$ cat src/rtl/run_step_ctrl.sv
// Run/halt/single-step/burst sequencer: debounces the board buttons and drives cpu_ce / cpu_reset.
// Optional breakpoint halt is compiled in when RUN_STEP_CTRL_BRK_EN is defined.
module run_step_ctrl #(
  parameter int DEB_TICKS  = 4,
  parameter int BURST_LEN  = 16,
  parameter int RST_CYCLES = 8,
  parameter int ADDR_W     = 16
) (
  input  logic              clk,
  input  logic              reset,
  input  logic              tick,
  input  logic [3:0]        btn,
  input  logic [3:0]        rate_sel,
  input  logic              brk_en,
  input  logic [ADDR_W-1:0] brk_addr,
  input  logic [ADDR_W-1:0] addr,
  output logic              cpu_ce,
  output logic              cpu_reset,
  output logic              running,
  output logic [2:0]        state,
  output logic [31:0]       ce_cnt,
  output logic              brk_hit
);

  typedef enum logic [2:0] {
    ST_RST   = 3'd0,
    ST_HALT  = 3'd1,
    ST_RUN   = 3'd2,
    ST_STEP  = 3'd3,
    ST_BURST = 3'd4
  } state_e;

  state_e           state_q, state_d;
  logic [3:0]       lvl_q, lvl_d;
  logic [3:0][3:0]  deb_q, deb_d;
  logic [15:0]      div_q, div_d;
  logic [15:0]      burst_q, burst_d;
  logic [7:0]       rst_q, rst_d;
  logic [31:0]      ce_cnt_q, ce_cnt_d;
  logic             brk_q, brk_d;
  logic             cpu_reset_q, running_q;
  logic [3:0]       press_s, act_s;
  logic [15:0]      mask_s;
  logic             ce_s, brk_fire_s;

  // Debounce each button; a press is the tick on which the level flips 0->1
  always_comb begin
    lvl_d   = lvl_q;
    deb_d   = deb_q;
    press_s = 4'b0000;
    for (int i = 0; i < 4; i++) begin
      if (tick) begin
        if (btn[i] != lvl_q[i]) begin
          if (deb_q[i] == 4'(DEB_TICKS - 1)) begin
            lvl_d[i]   = ~lvl_q[i];
            deb_d[i]   = 4'd0;
            press_s[i] = ~lvl_q[i];
          end else begin
            deb_d[i] = deb_q[i] + 4'd1;
          end
        end else begin
          deb_d[i] = 4'd0;
        end
      end else begin
        deb_d[i] = deb_q[i];
      end
    end
  end

  // Keep only the highest-priority press: reset > run/halt > burst > step
  always_comb begin
    if (press_s[3]) begin
      act_s = 4'b1000;
    end else if (press_s[0]) begin
      act_s = 4'b0001;
    end else if (press_s[2]) begin
      act_s = 4'b0100;
    end else if (press_s[1]) begin
      act_s = 4'b0010;
    end else begin
      act_s = 4'b0000;
    end
  end

  // Clock-enable decode; rate_sel is used live so a rate change applies at once
  always_comb begin
    mask_s = ~(16'hFFFF << rate_sel);
    case (state_q)
      ST_RUN:   ce_s = ((div_q & mask_s) == mask_s);
      ST_STEP:  ce_s = 1'b1;
      ST_BURST: ce_s = 1'b1;
      default:  ce_s = 1'b0;
    endcase
  end

`ifdef RUN_STEP_CTRL_BRK_EN
  // Breakpoint: the matching cpu_ce cycle is issued, then the sequencer halts
  always_comb begin
    if ((state_q == ST_RUN) || (state_q == ST_BURST)) begin
      brk_fire_s = brk_en & ce_s & (addr == brk_addr);
    end else begin
      brk_fire_s = 1'b0;
    end
  end
`else
  logic unused_brk_s;
  assign unused_brk_s = ^{brk_en, brk_addr, addr};
  assign brk_fire_s   = 1'b0;
`endif

  // Next-state logic for the sequencer and its counters
  always_comb begin
    state_d  = state_q;
    div_d    = div_q;
    burst_d  = burst_q;
    rst_d    = rst_q;
    brk_d    = brk_q;
    ce_cnt_d = ce_cnt_q + {31'd0, ce_s};
    if (act_s[3]) begin
      state_d  = ST_RST;
      rst_d    = 8'd0;
      ce_cnt_d = 32'd0;
      brk_d    = 1'b0;
    end else begin
      case (state_q)
        ST_RST: begin
          if (rst_q == 8'(RST_CYCLES - 1)) begin
            state_d = ST_HALT;
            rst_d   = 8'd0;
          end else begin
            rst_d = rst_q + 8'd1;
          end
        end
        ST_HALT: begin
          if (act_s != 4'b0000) begin
            brk_d = 1'b0;
          end else begin
            brk_d = brk_q;
          end
          if (act_s[0]) begin
            state_d = ST_RUN;
            div_d   = 16'd0;
          end else if (act_s[1]) begin
            state_d = ST_STEP;
          end else if (act_s[2]) begin
            state_d = ST_BURST;
            burst_d = 16'(BURST_LEN);
          end else begin
            state_d = ST_HALT;
          end
        end
        ST_RUN: begin
          div_d = div_q + 16'd1;
          if (brk_fire_s) begin
            state_d = ST_HALT;
            brk_d   = 1'b1;
          end else if (act_s[0]) begin
            state_d = ST_HALT;
          end else begin
            state_d = ST_RUN;
          end
        end
        ST_STEP: begin
          state_d = ST_HALT;
        end
        ST_BURST: begin
          burst_d = burst_q - 16'd1;
          if (brk_fire_s) begin
            state_d = ST_HALT;
            brk_d   = 1'b1;
          end else if (act_s[0] || (burst_q == 16'd1)) begin
            state_d = ST_HALT;
          end else begin
            state_d = ST_BURST;
          end
        end
        default: begin
          state_d = ST_RST;
          rst_d   = 8'd0;
        end
      endcase
    end
  end

  // State, counters and registered status outputs
  always_ff @(posedge clk or negedge reset) begin
    if (!reset) begin
      state_q     <= ST_RST;
      lvl_q       <= 4'b0000;
      deb_q       <= '0;
      div_q       <= 16'd0;
      burst_q     <= 16'd0;
      rst_q       <= 8'd0;
      ce_cnt_q    <= 32'd0;
      brk_q       <= 1'b0;
      cpu_reset_q <= 1'b1;
      running_q   <= 1'b0;
    end else begin
      state_q     <= state_d;
      lvl_q       <= lvl_d;
      deb_q       <= deb_d;
      div_q       <= div_d;
      burst_q     <= burst_d;
      rst_q       <= rst_d;
      ce_cnt_q    <= ce_cnt_d;
      brk_q       <= brk_d;
      cpu_reset_q <= (state_d == ST_RST);
      running_q   <= (state_d == ST_RUN);
    end
  end

  assign cpu_ce    = ce_s;
  assign cpu_reset = cpu_reset_q;
  assign running   = running_q;
  assign state     = state_q;
  assign ce_cnt    = ce_cnt_q;
  assign brk_hit   = brk_q;

endmodule

$ cat config.mk
export PLATFORM = asap7
export DESIGN_NAME = run_step_ctrl
export DESIGN_NICKNAME = d
export VERILOG_FILES = /design/src/rtl/run_step_ctrl.sv
export SDC_FILE = /design/constraint.sdc
export NUM_CORES = 1
export LEC_CHECK = 0
export BUFFER_PORTS_ARGS = -buffer_cell BUFx2_ASAP7_75t_R
export CORE_MARGIN = 1.2
export CORE_UTILIZATION = 53
export CORNER = TC
export DETAILED_ROUTE_END_ITERATION = 16
export GPL_ROUTABILITY_DRIVEN = 1
export GPL_TIMING_DRIVEN = 0
export PLACE_DENSITY_LB_ADDON = 0.15
export SYNTH_ARGS = -nofsm -noshare
export SYNTH_HDL_FRONTEND = slang
export SYNTH_SLANG_ARGS = --single-unit
$ cat constraint.sdc
# times in ps, capacitances in fF
create_clock -name clk -period 410 [get_ports clk]
set_input_delay 0 -clock clk [delete_from_list [all_inputs] [get_ports clk]]
set_output_delay 0 -clock clk [all_outputs]
set_load 1 [all_outputs]
# == Word level (Yosys, flattened, before mapping) ==
# Cells that the tools add are included.
# word_totals
regBits,98
in_bits,44
out_inout_bits,39
# op_classes
reduce_logical,17
n_shift,1
n_mux,46
addsub,8
bitwise_logic,7
n_eq_ne,21
# ops
op,n
$mux W16,4
$pmux W16 S2,2
$mux W4,9
$add A32 B1 Y32,1
$mux W32,1
$mux W3,8
$add A16 B1 Y16 const B,1
$add A4 B1 Y4 const B,4
$and A16 B16 Y16,1
$eq A16 B1 Y1 const B,1
$eq A16 B16 Y1,1
$eq A4 B2 Y1 const B,4
$mux W8,2
$not A16 Y16,1
$pmux W8 S2,1
$shl A16 B4 Y16 const A,1
$sub A16 B1 Y16 const B,1
$mux W1,15
$pmux W3 S5,1
$reduce_and A3 Y1,5
$eq A3 B2 Y1 const B,3
$add A8 B1 Y8 const B,1
$eq A8 B3 Y1 const B,1
$ne A2 B2 Y1 const B,4
other kinds (15),27

# == Depth between registers and ports, before layout ==
# Gate-level depths: netlist (run 1).
# logic_depth
depth_word,14
mapped_depth,9
ltp_nobuf,7

# == Least setup slack after synthesis (run 1) ==
# OpenSTA, ideal clock, no wires.
# synth_timing
kind,register to register
start,"reg ce_cnt_q[6], in the netlist ce_cnt[6]"
end,"reg ce_cnt_q[25], in the netlist ce_cnt[25]"
slack_ps,51.4
path_stages_with_launch,9
setup_time_ps,27.0
t_arrival_ps,331.6
n_path_buf,2
required_time_ps,383.0
cell_sequence,DFFASRHQNx1 > OR4x1 > BUFx6f > OR4x1 > BUFx6f > OR3x2 > OR4x1 > OR3x1 > AOI21x1
# synth_via
elab_chain_len,2
# synth_lines
element,line,text
start: declaration,39,"logic [31:0] ce_cnt_q, ce_cnt_d;"
start signal: assignment,205,ce_cnt_q <= ce_cnt_d;
$add A32 B1 Y32,118,"ce_cnt_d = ce_cnt_q + {31'd0, ce_s};"
$mux W32,119,if (act_s[3]) begin
via ce_cnt_d[25],39,
# The timed path passes the listed nets, and every way through them passes these cells.
# A chain may end at the register's enable or synchronous reset.

# == Worst setup path after layout (run 1) ==
# Ends and elaborated chain as after synthesis.

==> flow_summary_export.csv, run 1 <==
group,metric,value,unit
outcome,status,"complete, no violations",
power_and_ir_drop,switching_share,36.6,%
power_and_ir_drop,pwr-share-clk,16.7,%
critical_path,cp_max_fo,10,
power_and_ir_drop,internal-power,0.645,mW
critical_path,cp_top_family,"simple AND/OR/NAND/NOR gates",
layout,drive_gt1_share,29.9,%
power_and_ir_drop,p_leak,72.2,nW
critical_path,critPathRequiredTime,456,ps
sta,rsz0062_at_grt,"no",
sta,tightest_slew,111,ps
route,vias,6395,
critical_path,slowest_delay,82,ps
power_and_ir_drop,p_sw,0.372,mW
clock_network,cts_tree,"built",
placed_design,dp.cells,848,
clock_network,root_buffer,"BUFx4",
sta,drv_slew,0,
yosys,netlist-cell-type-count,37,
clock_network,clk_pin_slew_worst_paths,28,ps
placed_design,place_area,95.8,um2
critical_path,critical_path.n_buffers_inverters,2,
layout,finalNetCount,829,
flow_run,timing.max_cap.violations,0,
critical_path,worst_path_max_delay_cell,"DFFASRHQNx1",
placed_design,place_hpwl,1.24,mm
route,wirelength,1.67,mm
hold_path,holdPathEnd,"lvl_q[2]",
layout,syn2layout_area_growth,16.7,%
floorplan,core.rowCount,46,
layout,fin_cells,881,
hold_path,hold_depth,5,
placed_design,dpl_worst_slack,34.5,ps
placed_design,place.gp.congestion,0.567,
clock_network,postCtsSetupRepairBufs,0,
hold_path,hold_class,"in -> reg",
clock_network,cts_resized,0,
yosys,postSynthAreaPerCell,0.139,um2
critical_path,arrival,425,ps
sta,setup_viol,0,
layout,stdcell_area,99.0,um2
sta,setup_tns,0,ps
global_routing,grt_overflow,0,
yosys,ys.warnings.count,1,
clock_network,hold_buffers,18,
critical_path,reg2reg_depth,8,
power_and_ir_drop,p_per_area,10300,nW/um2
route,drt_pass1_iterations,4,
sta,timing.final.ws_setup,30.8,ps
sta,holdWs,6.70,ps
layout,num_antenna_cells,0,
global_routing,grt_pass1_wl,2.76,mm
floorplan,dieArea,226,um2
sta,clock_skew,4.99,ps
yosys,ys_ff_latch,96,
global_routing,grt_max_degree,46,
critical_path,end_kind,"flip-flop",
power_and_ir_drop,pwr-share-comb,40.7,%
route,drc,0,
yosys,synthArstFlopShare,100,%
floorplan,start_util,54.3,%
hold_path,hold_start,"btn[2]",
layout,nFillCells,820,
sta,max_freq,2640,MHz
yosys,syn_inst,612,
sta,final_hold_viol_count,0,
route,first_iter_violations,233,
floorplan,die_w,15.0,um
critical_path,reg2reg_slack,31,ps
global_routing,grtUsageTotal,9.13,%
floorplan,dieHeight,15.0,um
clock_network,htreeDepth,3,
critical_path,critPathLaunchType,"flip-flop",
route,via_per_inst,7.26,
power_and_ir_drop,pwr-share-seq,42.5,%
clock_network,cts_buffers,9,
sta,period_share,92.5,%
route,ant_nets,0,
yosys,synth_area,84.8,um2
critical_path,crit_chain,"OR4x1 > BUFx6f > OR4x1 > BUFx6f > OR3x2 > OR4x1 > OR3x1 > AOI21x1",
route,wl_per_cell,1.89,um
sta,period_needed,379,ps
global_routing,grt_pass1_vias,5815,
placed_design,io_buffer_count,47,
power_and_ir_drop,totalPowerFinal,1.02,mW
clock_network,cts_buffer_depth,2,
critical_path,path_class,"reg -> reg",
sta,relSlewSlack,65.2,%
floorplan,core_area,156,um2
yosys,yosysSeqAreaShare,42.9,%
yosys,ys.flop_type,"DFFASRHQNx1",
critical_path,rr_endpoint,"ce_cnt[25]",
power_and_ir_drop,ir_worst_vdd,2930,uV
critical_path,r2r_start,"ce_cnt[6]",
floorplan,ioPinCount,83,
critical_path,cpMostUsedCell,"OR4x1",
clock_network,clk_latency,66,ps
layout,utilization,63.4,%
clock_network,cts.sinks,96,
worst min-delay path, cell delays in order:
cell and delay (ps):
BUFx2 15, BUFx2 19, BUFx2 19, AO21x1 19, BUFx2 18
layout make-up:
class                      count  area (um2)  area share (%)
multi-input combinational    425        43.4            43.8
sequential                    96        36.4            36.8
timing repair buffer          67        5.51            5.57
tie                           97        4.24            4.29
inverter                      62        2.76            2.78
tap                           92        2.68            2.71
buffer                        27        2.20            2.22
clock buffer                  14        1.78            1.80
clock inverter                 1      0.0729          0.0736
layer usage:
layer | wire [um] | GRT usage [%] | vias up
M2 | 644 | 21.3 | 3617
M3 | 870 | 19.1 | 314
M7 | 0 | 0 | -
M1 | - | - | 2418
M6 | 0 | 0 | 0
M5 | 37 | 2.42 | 0
M4 | 113 | 1.54 | 46
worst max-delay path by stage:
stage / cells past startpoint / startpoint / to / slack, ps
6_report: 8 / ce_cnt[6] / ce_cnt[25] / 31
5_1_grt: 8 / ce_cnt[6] / ce_cnt[25] / 24
4_1_cts: 8 / ce_cnt[6] / ce_cnt[25] / 34
3_5_place_dp: 8 / ce_cnt[6] / ce_cnt[25] / 34
3_3_place_gp: 8 / ce_cnt[6] / ce_cnt[25] / 37
2_1_floorplan: 8 / ce_cnt[6] / ce_cnt[25] / 51
synth_stat cells, types with 15 or more instances:
| master | n | share of area, % |
|---|---|---|
| DFFASRHQNx1 | 96 | 43 |
| INVx1 | 59 | 3.0 |
| AO21x1 | 56 | 5.8 |
| OR3x1 | 44 | 4.5 |
| AND2x2 | 41 | 4.2 |
| AND3x1 | 35 | 3.6 |
| OA21x2 | 32 | 3.9 |
| NOR2x1 | 27 | 2.8 |
| OR4x1 | 26 | 3.1 |
| NAND2x1 | 23 | 2.4 |
| OAI21x1 | 23 | 3.2 |
| BUFx2 | 19 | 1.6 |
| AND5x1 | 15 | 2.1 |
| XNOR2x2 | 15 | 2.8 |
cell families (layout without fill, tap and decap cells):
kind of cell | Yosys count | in the layout | synth area share (%)
DFF | 96 | 96 | 42.9
other | 2 | 97 | 0.103
and+or+nand+nor | 253 | 253 | 28.1
AOI/OAI and AO/OA | 151 | 151 | 19.1
xor gates and xnor gates | 21 | 21 | 3.97
buffers and inverters | 89 | 171 | 5.85
cells in the final DEF, fill, tap and decap left out, types with 2 or more instances in the layout:
| cell | instances |
|---|---|
| BUFx10 | 3 |
| OA21x2 | 32 |
| AND4x1 | 14 |
| XOR2x2 | 6 |
| OR4x1 | 26 |
| BUFx6f | 2 |
| AO32x1 | 2 |
| OAI21x1 | 23 |
| XNOR2x2 | 15 |
| DFFASRHQNx1 | 96 |
| BUFx4 | 9 |
| NOR2x1 | 27 |
| AO221x1 | 2 |
| INVx1 | 59 |
| INVx2 | 3 |
| NOR3x1 | 3 |
| AOI211x1 | 4 |
| NAND3x1 | 2 |
| OR5x1 | 9 |
| TIEHIx1 | 96 |
| AOI21x1 | 13 |
| BUFx3 | 7 |
| AND2x2 | 41 |
| NAND2x1 | 23 |
| AND3x1 | 35 |
| OA211x2 | 14 |
| AND5x1 | 15 |
| OR3x1 | 44 |
| OR2x2 | 12 |
| AO21x1 | 56 |
| BUFx2 | 84 |
power by group through the flow:
| stage | logic [mW] | registers [mW] | clock network [mW] |
|---|---|---|---|
| after floorplan | 0.344 | 0.428 | 0 |
| after global placement | 0.395 | 0.438 | 0 |
| after detailed placement | 0.403 | 0.440 | 0 |
| after CTS | 0.414 | 0.433 | 0.173 |
| after global routing | 0.436 | 0.440 | 0.181 |
| final | 0.414 | 0.433 | 0.170 |
state kept, by name (all words and copies together), names as in the netlist:
name	cells
ce_cnt	32
burst_q	16
deb_q	16
div_q	15
rst_q	8
lvl_q	4
state	3
cpu_reset	1
running	1
No activity file was read; power rests on OpenSTA's default activity.
==> run 2: changes to the inputs <==
--- a/config.mk
+++ b/config.mk
@@ -12,6 +12,7 @@
 export DETAILED_ROUTE_END_ITERATION = 16
 export GPL_ROUTABILITY_DRIVEN = 1
 export GPL_TIMING_DRIVEN = 0
+export MAX_ROUTING_LAYER = M5
 export PLACE_DENSITY_LB_ADDON = 0.15
 export SYNTH_ARGS = -nofsm -noshare
 export SYNTH_HDL_FRONTEND = slang
==> constraint.sdc (replaced) <==
# times in ps, capacitances in fF
create_clock -name clk -period 398 [get_ports clk]
set_input_delay 0 -clock clk [delete_from_list [all_inputs] [get_ports clk]]
set_output_delay 0 -clock clk [all_outputs]
set_load 1 [all_outputs]
==> run 2 against run 1 <==
Compared with the run above: sequential power increased by 3%; critical path depth unchanged; critical endpoint unchanged; register-to-register slack worse by 12 ps; largest cell class unchanged.
==> flow_summary_export.csv, run 2 (synthesis results as in run 1) <==
group,metric,value,unit
outcome,status,"complete, no violations",
sta,drv_slew,0,
critical_path,critPathLaunchType,"flip-flop",
power_and_ir_drop,p_leak,72.2,nW
route,drt_pass1_iterations,4,
clock_network,clk_latency,66,ps
global_routing,grt-busiest-layer,"M2",
clock_network,cts_buffers,9,
floorplan,ioPinCount,83,
global_routing,grt_pass1_wl,2.76,mm
critical_path,critPathRequiredTime,444,ps
hold_path,hold_class,"in -> reg",
critical_path,startpoint,"ce_cnt[6]",
critical_path,path_class,"reg -> reg",
layout,layout_common_cells,"DFFASRHQNx1, TIEHIx1, BUFx2",
sta,setup_tns,0,ps
sta,max_freq,2640,MHz
critical_path,reg2reg_depth,8,
layout,largest_reg_flops,32,
floorplan,core_area,156,um2
sta,tightest_slew,113,ps
clock_network,cts_buffer_depth,2,
global_routing,grtUsageTotal,11.9,%
flow_run,timing.max_cap.violations,0,
sta,final_hold_viol_count,0,
floorplan,dieHeight,15.0,um
critical_path,end_kind,"flip-flop",
layout,syn2layout_area_growth,16.7,%
route,ant_nets,0,
route,first_iter_violations,243,
sta,rsz0062_at_grt,"no",
layout,drive_gt1_share,29.9,%
sta,clock_skew,4.82,ps
floorplan,core.rowCount,46,
critical_path,rr_endpoint,"ce_cnt[25]",
placed_design,io_buffer_count,47,
clock_network,htreeDepth,3,
clock_network,cts_tree,"built",
power_and_ir_drop,p_per_area,10600,nW/um2
route,via_per_inst,7.27,
placed_design,place_hpwl,1.24,mm
layout,num_antenna_cells,0,
floorplan,start_util,54.3,%
layout,finalNetCount,829,
route,drc,0,
sta,relSlewSlack,64.8,%
route,vias,6406,
layout,utilization,63.4,%
critical_path,r2r_start,"ce_cnt[6]",
clock_network,cts_resized,0,
clock_network,clk_pin_slew_worst_paths,28,ps
global_routing,grt_pass1_vias,5817,
critical_path,arrival,425,ps
floorplan,dieArea,226,um2
sta,period_share,95.2,%
global_routing,grtUsagem2,21.3,%
critical_path,critPathCapture,"ce_cnt[25]",
sta,period_needed,379,ps
clock_network,cts.sinks,96,
global_routing,grt_use_m4,1.42,%
power_and_ir_drop,ir_worst_vdd,3020,uV
global_routing,use_m3,19.1,%
placed_design,place.gp.congestion,0.629,
critical_path,reg2reg_slack,19,ps
route,wirelength,1.67,mm
global_routing,grt_max_degree,46,
sta,setup_viol,0,
critical_path,cp_max_fo,10,
clock_network,root_buffer,"BUFx4",
floorplan,die_w,15.0,um
global_routing,grt_overflow,0,
route,wl_per_cell,1.90,um
run 2: cell counts in the layout (fill, tap and decap cells not counted):
Identical to the previous run, type by type.
run 2: per-stage QoR:
step / setup slack, ps / cell area (um2) / hold WS [ps] / std cells / total power, mW
final: 19.3 / 99.0 / 6.61 / 881 / 1.05
after global routing: 12.3 / 99.0 / 2.49 / 881 / 1.09
after CTS: 22.2 / 99.0 / 2.56 / 881 / 1.05
after detailed placement: 22.4 / 95.8 / 14.6 / 848 / 0.868
after global placement: 24.8 / 95.1 / 27.9 / 846 / 0.858
after floorplan: 39.4 / 89.0 / -26.7 / 707 / 0.795
run 2: area by class of cell:
type                            count  area, um2
Clock inverter                      1     0.0729
Buffer                             27       2.20
Multi-Input combinational cell    425       43.4
Clock buffer                       14       1.78
Tap cell                           92       2.68
Fill cell                         820       57.3
Tie cell                           97       4.24
Inverter                           62       2.76
Timing Repair Buffer               67       5.51
Sequential cell                    96       36.4
run 2: worst max-delay path: stages (launching register included):
cell	delay, ps
DFFASRHQNx1	82
OR4x1	47
BUFx6f	24
OR4x1	42
BUFx6f	24
OR3x2	44
OR4x1	47
OR3x1	33
AOI21x1	12
run 2: timing repair:
item | CTS | global route
hold buffers | 18 | 0
setup buffers | 0 | 0
hold endpoints to repair | 103 | 0
run 2: worst min-delay path by stage:
stage | from | end | slack [ps] | cells past startpoint
after floorplan | reset | cpu_reset | -27 | 0
after global placement | btn[2] | lvl_q[2] | 28 | 2
after detailed placement | reset | div_q[9] | 15 | 1
after CTS | btn[2] | lvl_q[2] | 3 | 5
after global routing | btn[2] | lvl_q[2] | 2 | 5
final | btn[2] | lvl_q[2] | 7 | 5
run 2: metal layers:
metal  vias to the layer above  wire [um]
M6                           0          0
M5                           0         38
M1                        2418          -
M3                         337        868
M7                           -          0
M4                          48        112
M2                        3603        649
run 2: where the power goes:
part / switching (mW) / internal [mW] / total (mW)
registers: 0.0968 / 0.349 / 0.446
clock network: 0.0905 / 0.0841 / 0.175
logic: 0.196 / 0.231 / 0.427
